==> src/rtl/reg_dump_pkg.sv <==
// Shared definitions for the register dump block: FSM state encoding and stream geometry.
package reg_dump_pkg;

   localparam int BYTES_PER_WORD = 4;
   localparam int WORD_W         = 32;
   localparam int BYTE_W         = 8;
   localparam int IDX_W          = 5;
   localparam int CNT_W          = $clog2(BYTES_PER_WORD);

   typedef enum logic [1:0] {
      IDLE,
      LOAD,
      SEND,
      FIN
   } dumpState_e;

endpackage

==> src/rtl/word_ser.sv <==
// Captures a 32-bit word and presents it one byte at a time, MSB first.
module word_ser
   import reg_dump_pkg::*;
(
   input  logic              clk,
   input  logic              rst_n,
   input  logic              load,
   input  logic              shift,
   input  logic [WORD_W-1:0] wordIn,
   output logic [BYTE_W-1:0] byteOut,
   output logic              lastByte
);

   logic [WORD_W-1:0] shiftReg;
   logic [CNT_W-1:0]  byteCnt;

   assign lastByte = (byteCnt == CNT_W'(BYTES_PER_WORD - 1));
   assign byteOut  = shiftReg[WORD_W-1 -: BYTE_W];

   // The count saturates on the last byte; only a fresh load brings it back to zero.
   always_ff @(posedge clk or negedge rst_n) begin
      if (!rst_n) begin
         shiftReg <= '0;
         byteCnt  <= '0;
      end else if (load) begin
         shiftReg <= wordIn;
         byteCnt  <= '0;
      end else if (shift && !lastByte) begin
         shiftReg <= {shiftReg[WORD_W-BYTE_W-1:0], {BYTE_W{1'b0}}};
         byteCnt  <= byteCnt + CNT_W'(1);
      end
   end

endmodule

==> src/rtl/reg_dump.sv <==
// Streams registers FIRST_REG..LAST_REG from a register-file read port as an MSB-first byte stream.
module reg_dump
   import reg_dump_pkg::*;
#(
   parameter int FIRST_REG = 0,
   parameter int LAST_REG  = 31
) (
   input  logic              clk,
   input  logic              rst_n,
   input  logic              start,
   input  logic              abort,
   output logic [IDX_W-1:0]  rd_addr,
   input  logic [WORD_W-1:0] rd_data,
   output logic [BYTE_W-1:0] out_data,
   output logic              out_valid,
   input  logic              out_ready,
   output logic              busy,
   output logic              done
);

   localparam logic [IDX_W-1:0] FIRST_IDX = IDX_W'(FIRST_REG);
   localparam logic [IDX_W-1:0] LAST_IDX  = IDX_W'(LAST_REG);

   dumpState_e        state;
   dumpState_e        nextState;
   logic [IDX_W-1:0]  idx;
   logic              xfer;
   logic              lastByte;
   logic [BYTE_W-1:0] serByte;

   // Abort wins over a transfer offered on the same edge.
   assign xfer = (state == SEND) && out_ready && !abort;

   word_ser u_word_ser (
      .clk      (clk),
      .rst_n    (rst_n),
      .load     (state == LOAD),
      .shift    (xfer),
      .wordIn   (rd_data),
      .byteOut  (serByte),
      .lastByte (lastByte)
   );

   // NOTE: sequential state uses non-blocking assignments so every flop samples pre-edge values.
   always_ff @(posedge clk or negedge rst_n) begin
      if (!rst_n) begin
         state <= IDLE;
      end else begin
         state <= nextState;
      end
   end

   // NOTE: nextState gets its default before the case so no path can leave it unassigned (no latch).
   always_comb begin
      nextState = state;
      case (state)
         IDLE: begin
            if (start) begin
               nextState = LOAD;
            end
         end
         LOAD: begin
            nextState = abort ? IDLE : SEND;
         end
         SEND: begin
            if (abort) begin
               nextState = IDLE;
            end else if (xfer && lastByte) begin
               nextState = (idx == LAST_IDX) ? FIN : LOAD;
            end
         end
         FIN: begin
            nextState = IDLE;
         end
         default: begin
            nextState = IDLE;
         end
      endcase
   end

   // idx returns to FIRST_REG whenever the FSM heads back to IDLE, so a restart always begins there.
   always_ff @(posedge clk or negedge rst_n) begin
      if (!rst_n) begin
         idx <= FIRST_IDX;
      end else if (nextState == IDLE) begin
         idx <= FIRST_IDX;
      end else if (state == SEND && nextState == LOAD) begin
         idx <= idx + IDX_W'(1);
      end
   end

   assign rd_addr   = (state == IDLE) ? FIRST_IDX : idx;
   assign out_valid = (state == SEND);
   assign out_data  = out_valid ? serByte : '0;
   assign busy      = (state != IDLE);
   assign done      = (state == FIN) && !abort;

endmodule

==> config.mk <==
export PLATFORM = ihp-sg13g2
export DESIGN_NAME = reg_dump
export DESIGN_NICKNAME = d
export VERILOG_FILES = /design/src/rtl/reg_dump_pkg.sv /design/src/rtl/word_ser.sv /design/src/rtl/reg_dump.sv
export SDC_FILE = /design/constraint.sdc
export NUM_CORES = 1
export LEC_CHECK = 0
export BUFFER_PORTS_ARGS = -buffer_cell sg13g2_buf_1
export CAP_MARGIN = 20
export CORE_MARGIN = 24
export CORE_UTILIZATION = 48
export CTS_BUF_LIST = sg13g2_buf_8
export DETAILED_ROUTE_END_ITERATION = 12
export GPL_TIMING_DRIVEN = 0
export PLACE_DENSITY = 0.8
export SLEW_MARGIN = 10
export SYNTH_ARGS = -nofsm -noshare
export SYNTH_HDL_FRONTEND = slang
export SYNTH_SLANG_ARGS = --single-unit
==> constraint.sdc <==
create_clock -name clk -period 1.5 [get_ports clk]
set_input_delay 0.3 -clock clk [delete_from_list [all_inputs] [get_ports clk]]
set_output_delay 0.3 -clock clk [all_outputs]
set_load 0.005 [all_outputs]
Word-level counts from Yosys, hierarchy flattened. Index checks and enable logic that the tools add are counted.

$add $sub $neg: 2. $mul: 0. Divide/modulo/power cells: 0. Order comparisons: 0. Eq/ne operators: 6. Shift-type cells: 0. Muxes and demuxes: 14. Bitwise gates (word level): 0. Reductions and logical operators: 13.

Operators by type and width (number): $mux 32 (2); $mux 5 (3); $mux 2 (7); $mux 8 (1); $pmux 2 s4 (1); $eq 2x2->1 const B (3); $logic_and 1x1->1 (6); $reduce_bool 2->1 (3); $add 5x1->5 const B (1); $eq 5x5->1 const B (1); $eq 2x1->1 const B (2); $logic_not 2->1 (2); $add 2x1->2 const B (1); $logic_not 1->1 (2).

Register bits: 41. Latch bits: 0. Memory bits (writable): 0. Memory bits (read-only): 0. Bits of input ports: 37. Output and inout bits: 16. Memories kept: 0.

Logic depth before layout (Yosys ltp). Gate-level depths: netlist of run 1.

Word-level depth: 11. Depth in mapped cells: 8.

Modules after synthesis. From an unflattened synthesis of run 1, not the netlist that was laid out.

Cells, all modules: 273. Area, all modules: 4083.2 um2.

By module, submodules not included: word_ser (instances 1, cells each 211, area an instance 3245.1 um2, seq. area each 1665.6 um2); reg_dump (instances 1, cells each 62, area an instance 838.2 um2, seq. area each 342.9 um2).

Worst setup path after synthesis of run 1. OpenSTA, ideal clock, no wires.

Path kind: input to register. Start: input port out_ready. End: register u_word_ser.shiftReg[10]. Arrival: 0.978 ns. Required time: 1.378 ns. Path slack: 0.400 ns. Stages on the path: 6. Cell sequence: nor2b_1 nand2_1 o21ai_1 buf_2 buf_8 mux2_1.

Word-level cells in the longest chain between the ends: 4.

Ends and longest elaborated chain: from (decl) (line reg_dump.sv:16) `input logic out_ready,`; $logic_and 1x1->1 (2 in series) (line reg_dump.sv:32) `assign xfer = (state == SEND) && out_ready && !abort;`; $logic_and 1x1->1 (line word_ser.sv:28) `end else if (shift && !lastByte) begin`; $reduce_bool 2->1 (no source line); to (signal assigned) (line word_ser.sv:26) `shiftReg <= wordIn;`; to (signal assigned) (line word_ser.sv:29) `shiftReg <= {shiftReg[WORD_W-BYTE_W-1:0], {BYTE_W{1'b0}}};`; to (decl) (line word_ser.sv:14) `logic [WORD_W-1:0] shiftReg;`.

No other way between the ends. A chain may end at the register's enable or synchronous reset.

Final worst setup path of run 1.
Start: input port abort. End: register u_word_ser.shiftReg[9].

Word-level cells in the longest chain between the ends: 4.

Ends and longest elaborated chain: from (decl) (line reg_dump.sv:11) `input logic abort,`; $logic_not 1->1 (line reg_dump.sv:32); $logic_and 1x1->1 (line reg_dump.sv:32); $logic_and 1x1->1 (line word_ser.sv:28); $reduce_bool 2->1 (no source line).

No other way between the ends.

==> impl_metrics.json, run 1 <==
{
  "drtAntennaViolNets": 0,
  "crit_path_start_kind": "input pin",
  "clk_pin_slew_ps": 30,
  "yosysUniqueCellTypes": 25,
  "final_util_pct": 61.2,
  "metal4_usage_pct": 0,
  "drv_slew": 0,
  "fin_setup_tns_ps": 0,
  "hpwl_um": 5750,
  "gr-total-overflow": 0,
  "grt_pass1_vias": 1624,
  "placed_area_um2": 4260,
  "port_buffers": 52,
  "holdPathEnd": "u_word_ser.shiftReg[1]",
  "cts_sinks": 41,
  "synth-compound-area-share_pct": 6.36,
  "insertion_delay_ps": 170,
  "top_usage_layer": "Metal2",
  "peakVddDrop_mv": 9.45,
  "maxSlewHeadroom_pct": 85.4,
  "synth_comb_area_leader": "multiplexers",
  "areaGrowthSynthToFinish_pct": 19.1,
  "worstPathMaxFanout": 8,
  "syn_inst": 190,
  "drc_errors": 0,
  "drtIter0Drc": 106,
  "grt_pass1_wl_um": 11100,
  "reg2reg_depth": 7,
  "ff2ff_setup_slack_ps": 190,
  "layout-drive-gt1-share_pct": 7.38,
  "wl_per_cell_um": 26.1,
  "tightest_slew_ps": 367,
  "r2r_end": "u_word_ser.shiftReg[9]",
  "grt_antenna_before_repair": 0,
  "synth-seq-cells": 41,
  "outcome": "finished clean",
  "fin_crit_ps": 1370,
  "ctsHoldBuffers": 0,
  "fp.dieArea_um2": 18700,
  "vias": 1473,
  "worst-endpoint-required_ps": 1550,
  "fin_area_um2": 4520,
  "yosysSeqAreaShare_pct": 53.0,
  "drv_cap": 0,
  "vias_per_cell": 5.44,
  "synth_nets": 227,
  "setup_viol": 0,
  "finClkSkew_ps": 2.69,
  "rsz0062_at_grt": "no",
  "pin_count": 53,
  "dieHeight_um": 137,
  "start_util_pct": 51.4,
  "timing.final.crit_share_pct": 91.5,
  "fmax_mhz": 729,
  "post_cts_resized": 0,
  "num_tap_cells": 0,
  "root_buffer": "buf_8",
  "power.leakage_nw": 208,
  "grt_max_degree": 9,
  "synthesis.area_um2": 3790,
  "die_w_um": 137,
  "hp-start": "rd_data[1]",
  "cp.arrival_ps": 1420,
  "yosys.area_share.simple_pct": 10.5,
  "p_per_area_nw_per_um2": 783,
  "clock_path_buffers": 2,
  "yosys_warnings": 1,
  "cts_setup_buffers": 0,
  "r2r_start": "state[0]",
  "synth_xor_area_share_pct": 0.766,
  "stdcell_count": 271,
  "drt-total-wl_um": 7080,
  "fin_total_pwr_mw": 3.54,
  "fanout_violations": 0,
  "grt_use_metal2_pct": 14.2,
  "hold_viol": 0,
  "crit_type": "in -> reg",
  "worstHoldPathType": "in -> reg",
  "antenna_cells_inserted": 0,
  "cp-end-kind": "flip-flop",
  "dp_cells": 255,
  "rows": 22,
  "nets": 303,
  "grt_usage_pct": 5.29,
  "h-tree-depth": 3,
  "gp_congestion": 0.481,
  "core_um2": 7380,
  "hold_depth": 3,
  "cts_buffers": 9,
  "muxShareOfSynthArea_pct": 23.0,
  "drt_first_pass_iters": 4,
  "gr-usage-metal3_pct": 7.67,
  "cts_tree": "built",
  "avgSynthCellArea_um2": 20.0
}
state kept, by name, indices dropped and copies added, names as in the netlist:
| name | count |
|---|---|
| u_word_ser.shiftReg | 32 |
| idx | 5 |
| state | 2 |
| u_word_ser.byteCnt | 2 |
how the worst max path moves through the flow:
stage | slack [ps] | end | from | depth (start not counted)
floorplan | 400 | u_word_ser.shiftReg[10] | out_ready | 6
global placement | 9 | u_word_ser.shiftReg[28] | rst_n | 1
CTS | 90 | out_data[0] | state[0] | 6
finish | 130 | u_word_ser.shiftReg[9] | abort | 8
detailed placement | -40 | u_word_ser.shiftReg[9] | abort | 8
global route | 50 | u_word_ser.shiftReg[9] | abort | 8
area by class of cell:
cell class | count | area [um^2]
multi-input cells | 122 | 1540
inverters | 18 | 99.8
repair buffers | 65 | 474
flip-flops and latches | 41 | 2010
clock inverters | 7 | 38.1
fillers | 381 | 2870
clock buffers | 9 | 212
plain buffers | 9 | 143
cell families (layout without fill, tap and decap cells):
| group | count (synthesis) | in the layout |
|---|---|---|
| AO/OA/AOI/OAI | 25 | 25 |
| XOR/XNOR | 2 | 2 |
| buffers and inverters | 27 | 108 |
| flip-flops | 41 | 41 |
| multiplexers | 48 | 48 |
| AND/OR/NAND/NOR | 47 | 47 |
synthesized netlist by cell type:
cell	number	share of area, %
dfrbpq_1	41	53
o21ai_1	16	3.8
buf_8	4	2.5
a21oi_1	4	0.96
a21o_1	1	0.33
xor2_1	1	0.38
xnor2_1	1	0.38
nand4_1	1	0.29
nand2_1	14	2.7
a221oi_1	1	0.38
and2_1	8	1.9
nor2_1	10	1.9
inv_1	17	2.4
nand2b_1	3	0.72
mux2_1	48	23
buf_2	3	0.72
and3_1	2	0.67
buf_1	1	0.19
buf_4	1	0.38
nor3_1	4	0.96
inv_2	1	0.19
a22oi_1	3	0.86
nor4_1	1	0.29
nand2b_2	1	0.38
nor2b_1	3	0.72
through the flow:
| stage | hold slack [ps] | setup WS [ps] |
|---|---|---|
| final | 285 | 127 |
| after global routing | 286 | 52.5 |
| after CTS | 279 | 93.7 |
| after detailed placement | 289 | -45.0 |
| after global placement | 285 | 9.23 |
| after floorplan | 276 | 400 |
report_power, final:
group / switching (mW) / total, mW / internal [mW]
combinational: 0.228 / 0.650 / 0.422
clock: 0.288 / 0.743 / 0.454
sequential: 0.132 / 2.14 / 2.01
placed cells by master (no fill, tap or decap), drive strengths merged, types with 8 or more instances in the layout:
master | synthesis | routed
inv | 18 | 25
o21ai | 16 | 16
nand2 | 14 | 14
nor2 | 10 | 10
mux2 | 48 | 48
and2 | 8 | 8
buf | 9 | 83
dfrbpq | 41 | 41
worst max-delay path: stages:
cell and delay [ps]:
buf_1 90, nor2b_1 140, nand2_1 110, o21ai_1 110, buf_2 150, buf_8 100, buf_1 210, mux2_1 220
routing by layer:
| metal | wire length (um) | part of all wire (%) | vias to the layer above |
|---|---|---|---|
| Metal5 | 0 | 0 | - |
| Metal4 | 68 | 0.96 | 0 |
| Metal3 | 2880 | 41 | 21 |
| Metal2 | 4130 | 58 | 614 |
| Metal1 | - | - | 838 |
Power figures use the tool's default switching activity.
==> run 2: changes to the inputs <==
Settings changed: MAX_ROUTING_LAYER set to Metal4.
==> run 2 against run 1 <==
Count of clock-buffer cells in the layout is the same; die area is the same; flip-flop and latch count is the same.
==> impl_metrics.json, run 2 (synthesized netlist as in run 1, its figures left out) <==
{
  "die_w_um": 137,
  "dieHeight_um": 137,
  "fin_area_um2": 4520,
  "crit_type": "in -> reg",
  "p_comb_share_pct": 18.4,
  "r2r_start": "state[1]",
  "largestRegisters": "u_word_ser.shiftReg (32), idx (5)",
  "drv_cap": 0,
  "r2r_end": "u_word_ser.shiftReg[9]",
  "root_buffer": "buf_8",
  "drv_slew": 0,
  "port_buffers": 52,
  "final_common_cell": "buf_1",
  "drt-total-wl_um": 7040,
  "worstHoldPathType": "in -> reg",
  "fin_crit_ps": 1360,
  "antenna_cells_inserted": 0,
  "metal4_usage_pct": 0,
  "clockPowerShare_pct": 20.9,
  "worstPathMaxFanout": 8,
  "insertion_delay_ps": 170,
  "post_cts_resized": 0,
  "largest-register": "u_word_ser.shiftReg",
  "cts_buffers": 9,
  "core_um2": 7380,
  "gr-usage-metal3_pct": 7.72,
  "final_cell_mix": "65 x buf_1, 48 x mux2_1, 41 x dfrbpq_1",
  "largest_reg_flops": 32,
  "h-tree-depth": 3,
  "dp_worst_setup_slack_ps": -45.0,
  "ff2ff_setup_slack_ps": 190,
  "placed_area_um2": 4260,
  "hpwl_um": 5750,
  "grt_pass1_vias": 1650,
  "cts_setup_buffers": 0,
  "drc_errors": 0,
  "p_per_area_nw_per_um2": 782,
  "clock_path_buffers": 2,
  "switchingPower_mw": 0.647,
  "vias": 1473,
  "power.leakage_nw": 208,
  "grt_use_metal2_pct": 14.0,
  "layout_setup_ws_ps": 139,
  "layout-drive-gt1-share_pct": 7.38,
  "timing.final.crit_share_pct": 90.7,
  "ctsHoldBuffers": 0,
  "reg2reg_depth": 9,
  "fp.dieArea_um2": 18700,
  "cp-end-kind": "flip-flop",
  "drtAntennaViolNets": 0,
  "rsz0062_at_grt": "no",
  "top_usage_layer": "Metal2",
  "worst-endpoint-required_ps": 1550,
  "pin_count": 53,
  "gr-total-overflow": 0,
  "drtIter0Drc": 89,
  "tightest_slew_ps": 338,
  "vias_per_cell": 5.44,
  "hp-start": "rd_data[1]",
  "grt_usage_pct": 7.29,
  "cts_tree": "built",
  "start_util_pct": 51.4,
  "setup_viol": 0,
  "grt_max_degree": 9,
  "hold_viol": 0,
  "holdPathEnd": "u_word_ser.shiftReg[1]",
  "num_tap_cells": 0,
  "drt_first_pass_iters": 4,
  "outcome": "finished clean",
  "dp_cells": 255,
  "cp.arrival_ps": 1410,
  "nets": 303,
  "final_util_pct": 61.2,
  "finClkSkew_ps": 2.66,
  "grt_antenna_before_repair": 0,
  "stdcell_count": 271,
  "p_seq_share_pct": 60.7,
  "intPower_mw": 2.89,
  "hold_depth": 3,
  "gp_congestion": 0.591,
  "fanout_violations": 0,
  "grt_pass1_wl_um": 11000,
  "fmax_mhz": 735,
  "switching_share_pct": 18.3,
  "maxSlewHeadroom_pct": 86.5,
  "cts_sinks": 41,
  "wl_per_cell_um": 26.0,
  "peakVddDrop_mv": 9.45,
  "rows": 22,
  "crit_path_start_kind": "input pin",
  "areaGrowthSynthToFinish_pct": 19.1,
  "clk_pin_slew_ps": 30
}
## run 2: cell counts in the layout (fill, tap and decap cells not counted)
No cell type changed its count.
## run 2: power by group through the flow
| stage | logic (mW) | registers [mW] | clock network [mW] |
|---|---|---|---|
| 6_report | 0.649 | 2.14 | 0.740 |
| 5_1_grt | 0.716 | 2.18 | 0.800 |
| 4_1_cts | 0.654 | 2.15 | 0.753 |
| 3_5_place_dp | 0.648 | 2.16 | 0 |
| 3_3_place_gp | 0.607 | 2.15 | 0 |
| 2_1_floorplan | 0.520 | 2.11 | 0 |
## run 2: through the flow
stage                     power, mW  hold slack [ps]  setup TNS (ps)
after floorplan                2.63              276               0
after global placement         2.75              285               0
after detailed placement       2.81              289            -320
after CTS                      3.56              279               0
after global routing           3.70              286               0
final                          3.53              285               0
## run 2: worst max-delay path by stage
| stage | to | slack, ps | startpoint | cells after the start |
|---|---|---|---|---|
| 6_report | u_word_ser.shiftReg[9] | 140 | abort | 8 |
| 5_1_grt | u_word_ser.shiftReg[9] | 50 | abort | 8 |
| 3_3_place_gp | u_word_ser.shiftReg[28] | 9 | rst_n | 1 |
| 4_1_cts | out_data[0] | 90 | state[0] | 6 |
| 2_1_floorplan | u_word_ser.shiftReg[10] | 400 | out_ready | 6 |
| 3_5_place_dp | u_word_ser.shiftReg[9] | -40 | abort | 8 |
## run 2: area by class of cell
| type | count | area (um^2) |
|---|---|---|
| Timing Repair Buffer | 65 | 474 |
| Buffer | 9 | 143 |
| Fill cell | 381 | 2870 |
| Multi-Input combinational cell | 122 | 1540 |
| Inverter | 18 | 99.8 |
| Sequential cell | 41 | 2010 |
| Clock buffer | 9 | 212 |
| Clock inverter | 7 | 38.1 |
## run 2: worst max-delay path, stage by stage
cell     delay (ps)
buf_1            90
nor2b_1         130
nand2_1         110
o21ai_1         100
buf_2           150
buf_8           100
buf_1           210
mux2_1          220
## run 2: layer usage
| layer | vias to the layer above | wire [um] | share of wire [%] |
|---|---|---|---|
| Metal1 | 833 | - | - |
| Metal2 | 618 | 4110 | 58 |
| Metal3 | 22 | 2850 | 41 |
| Metal4 | 0 | 76 | 1.1 |
| Metal5 | - | 0 | 0 |
==> run 3: changes to the inputs <==
Settings changed: ABC_AREA set to 1.
==> run 3 against run 2 <==
Synthesized area up 3.3%; maximum frequency shrank 1.9%; critical endpoint is now u_word_ser.shiftReg[12]; clock power increased by 3%; via count up 27%; clock skew about the same; worst setup slack worse by 27 ps; sequential power is 4% lower; highest routed layer unchanged; largest cell class unchanged; final cell count is 27% higher.
==> impl_metrics.json, run 3 <==
{
  "outcome": "finished clean",
  "largest-register": "u_word_ser.shiftReg",
  "insertion_delay_ps": 170,
  "synthTopCellsByArea": "dfrbpq_1 51%, o21ai_1 10%, nand2_1 8.7%",
  "cts_tree": "built",
  "fin_setup_tns_ps": 0,
  "hpwl_um": 6560,
  "r2r_start": "state[1]",
  "fp.dieArea_um2": 19100,
  "vias": 1864,
  "crit_start": "state[1]",
  "dieHeight_um": 138,
  "start_util_pct": 49.9,
  "clock_path_buffers": 2,
  "synthesis.area_um2": 3920,
  "antenna_cells_inserted": 0,
  "power.leakage_nw": 222,
  "rows": 23,
  "dp_cells": 329,
  "peakVddDrop_mv": 8.36,
  "wl_per_cell_um": 23.6,
  "gp_congestion": 0.636,
  "drt-total-wl_um": 8160,
  "drv_cap": 0,
  "finClkSkew_ps": 2.41,
  "drc_errors": 0,
  "crit_buf_inv": 6,
  "clk_pin_slew_ps": 30,
  "max_stage_delay_ps": 220,
  "avgSynthCellArea_um2": 15.2,
  "worstHoldPathType": "in -> reg",
  "hp-start": "rd_data[2]",
  "synth-seq-cells": 41,
  "cp_top_family": "buffers and inverters",
  "worstPathMaxFanout": 8,
  "path_cells": "nand2_2 -> buf_8 -> nor2_2 -> a21o_2 -> buf_8 -> buf_16 -> buf_2 -> buf_16 -> buf_1 -> o21ai_1",
  "grt_pass1_vias": 1986,
  "largestRegisters": "u_word_ser.shiftReg (32), idx (5)",
  "yosys_warnings": 1,
  "crit_path_start_kind": "flip-flop",
  "grt_antenna_before_repair": 0,
  "num_tap_cells": 0,
  "ys_top_cells_by_count": "47 x nand2_1, 45 x o21ai_1, 41 x dfrbpq_1",
  "timing.final.crit_share_pct": 92.5,
  "die_w_um": 138,
  "grt_max_degree": 9,
  "areaGrowthSynthToFinish_pct": 19.8,
  "worst-endpoint-required_ps": 1540,
  "hold_viol": 0,
  "core_um2": 7850,
  "drtIter0Drc": 85,
  "cp-end-kind": "flip-flop",
  "largest_reg_flops": 32,
  "grt_usage_pct": 8.52,
  "pin_count": 53,
  "cts_setup_buffers": 0,
  "layout-drive-gt1-share_pct": 10.4,
  "fin_total_pwr_mw": 3.47,
  "root_buffer": "buf_8",
  "drv_slew": 0,
  "gr-total-overflow": 0,
  "port_buffers": 52,
  "grt_pass1_wl_um": 13100,
  "setup_viol": 0,
  "drtAntennaViolNets": 0,
  "drt_first_pass_iters": 4,
  "rsz0062_at_grt": "no",
  "crit_type": "reg -> reg",
  "yosysSeqAreaShare_pct": 51.3,
  "cts_buffers": 9,
  "p_per_area_nw_per_um2": 739,
  "syn_inst": 257,
  "final_common_cell": "buf_1",
  "ys.flop_type": "dfrbpq_1",
  "post_cts_resized": 1,
  "slowest_stage": "dfrbpq_1",
  "nets": 377,
  "fanout_violations": 0,
  "maxSlewHeadroom_pct": 90.3,
  "final_cell_mix": "74 x buf_1, 47 x nand2_1, 45 x o21ai_1",
  "ctsHoldBuffers": 0,
  "fin_crit_ps": 1390,
  "tightest_slew_ps": 243,
  "yosysUniqueCellTypes": 24,
  "stdcell_count": 345,
  "yosysTopAreaCellShare_pct": 51.3,
  "yosysMostFrequentCell": "nand2_1",
  "h-tree-depth": 3,
  "cts_sinks": 41,
  "synth_top_area_cell": "dfrbpq_1",
  "vias_per_cell": 5.40,
  "fmax_mhz": 720,
  "synth_nets": 294,
  "cp.arrival_ps": 1430
}
-- run 3: cell count changes after synthesis, moves of 4 or more --
cell	before	now
mux2_1	48	0
nand2_1	14	47
o21ai_1	16	45
inv_1	17	35
nor2_1	10	27
a21oi_1	4	16
and2_1	8	0
nand2_2	0	8
nor3_1	4	0
-- run 3: cell type report --
class                           count  area (um^2)
Fill cell                         440         3150
Buffer                             14          263
Sequential cell                    41         2010
Clock buffer                        9          212
Multi-Input combinational cell    165         1430
Inverter                           37          220
Clock inverter                      7         38.1
Timing Repair Buffer               72          524
-- run 3: path summary, 6_finish.rpt --
check,to,slack (ps),cells after the start
worst max-delay path,u_word_ser.shiftReg[12],110,10
worst min-delay path,u_word_ser.shiftReg[2],290,3
worst max register to register,u_word_ser.shiftReg[12],110,10
worst min register to register,u_word_ser.shiftReg[24],300,2
max in group asynchronous,u_word_ser.shiftReg[4],680,3
min in group asynchronous,idx[4],500,2
-- run 3: power breakdown --
part           internal [mW]  switching [mW]
clock                  0.455           0.303
sequential              1.97          0.0820
combinational          0.286           0.372
-- run 3: tightest hold or removal path, stage by stage --
cell	delay, ps
buf_1	50
nand2_1	30
o21ai_1	40
-- run 3: routing by layer --
layer,up-vias,GRT usage (%),routed length [um]
Metal5,-,-,0
Metal4,0,0,185
Metal3,39,9.80,3660
Metal2,811,15.4,4310
Metal1,1014,-,-
-- run 3: through the flow --
stage	hold WS [ps]	instance area [um^2]	worst slack (ps)	util, %
after floorplan	262	3920	534	-
after global routing	287	4690	11.3	59.8
after global placement	280	4290	-32.8	54.7
final	287	4690	112	59.8
after CTS	280	4690	91.9	59.8
after detailed placement	284	4440	-103	56.6
-- run 3: logic make-up after synthesis --
logic type	synth area share, %
flops	51.3
buf+inv	12.3
simple gates	20.4
xor+xnor	1.48
compound gates	14.5
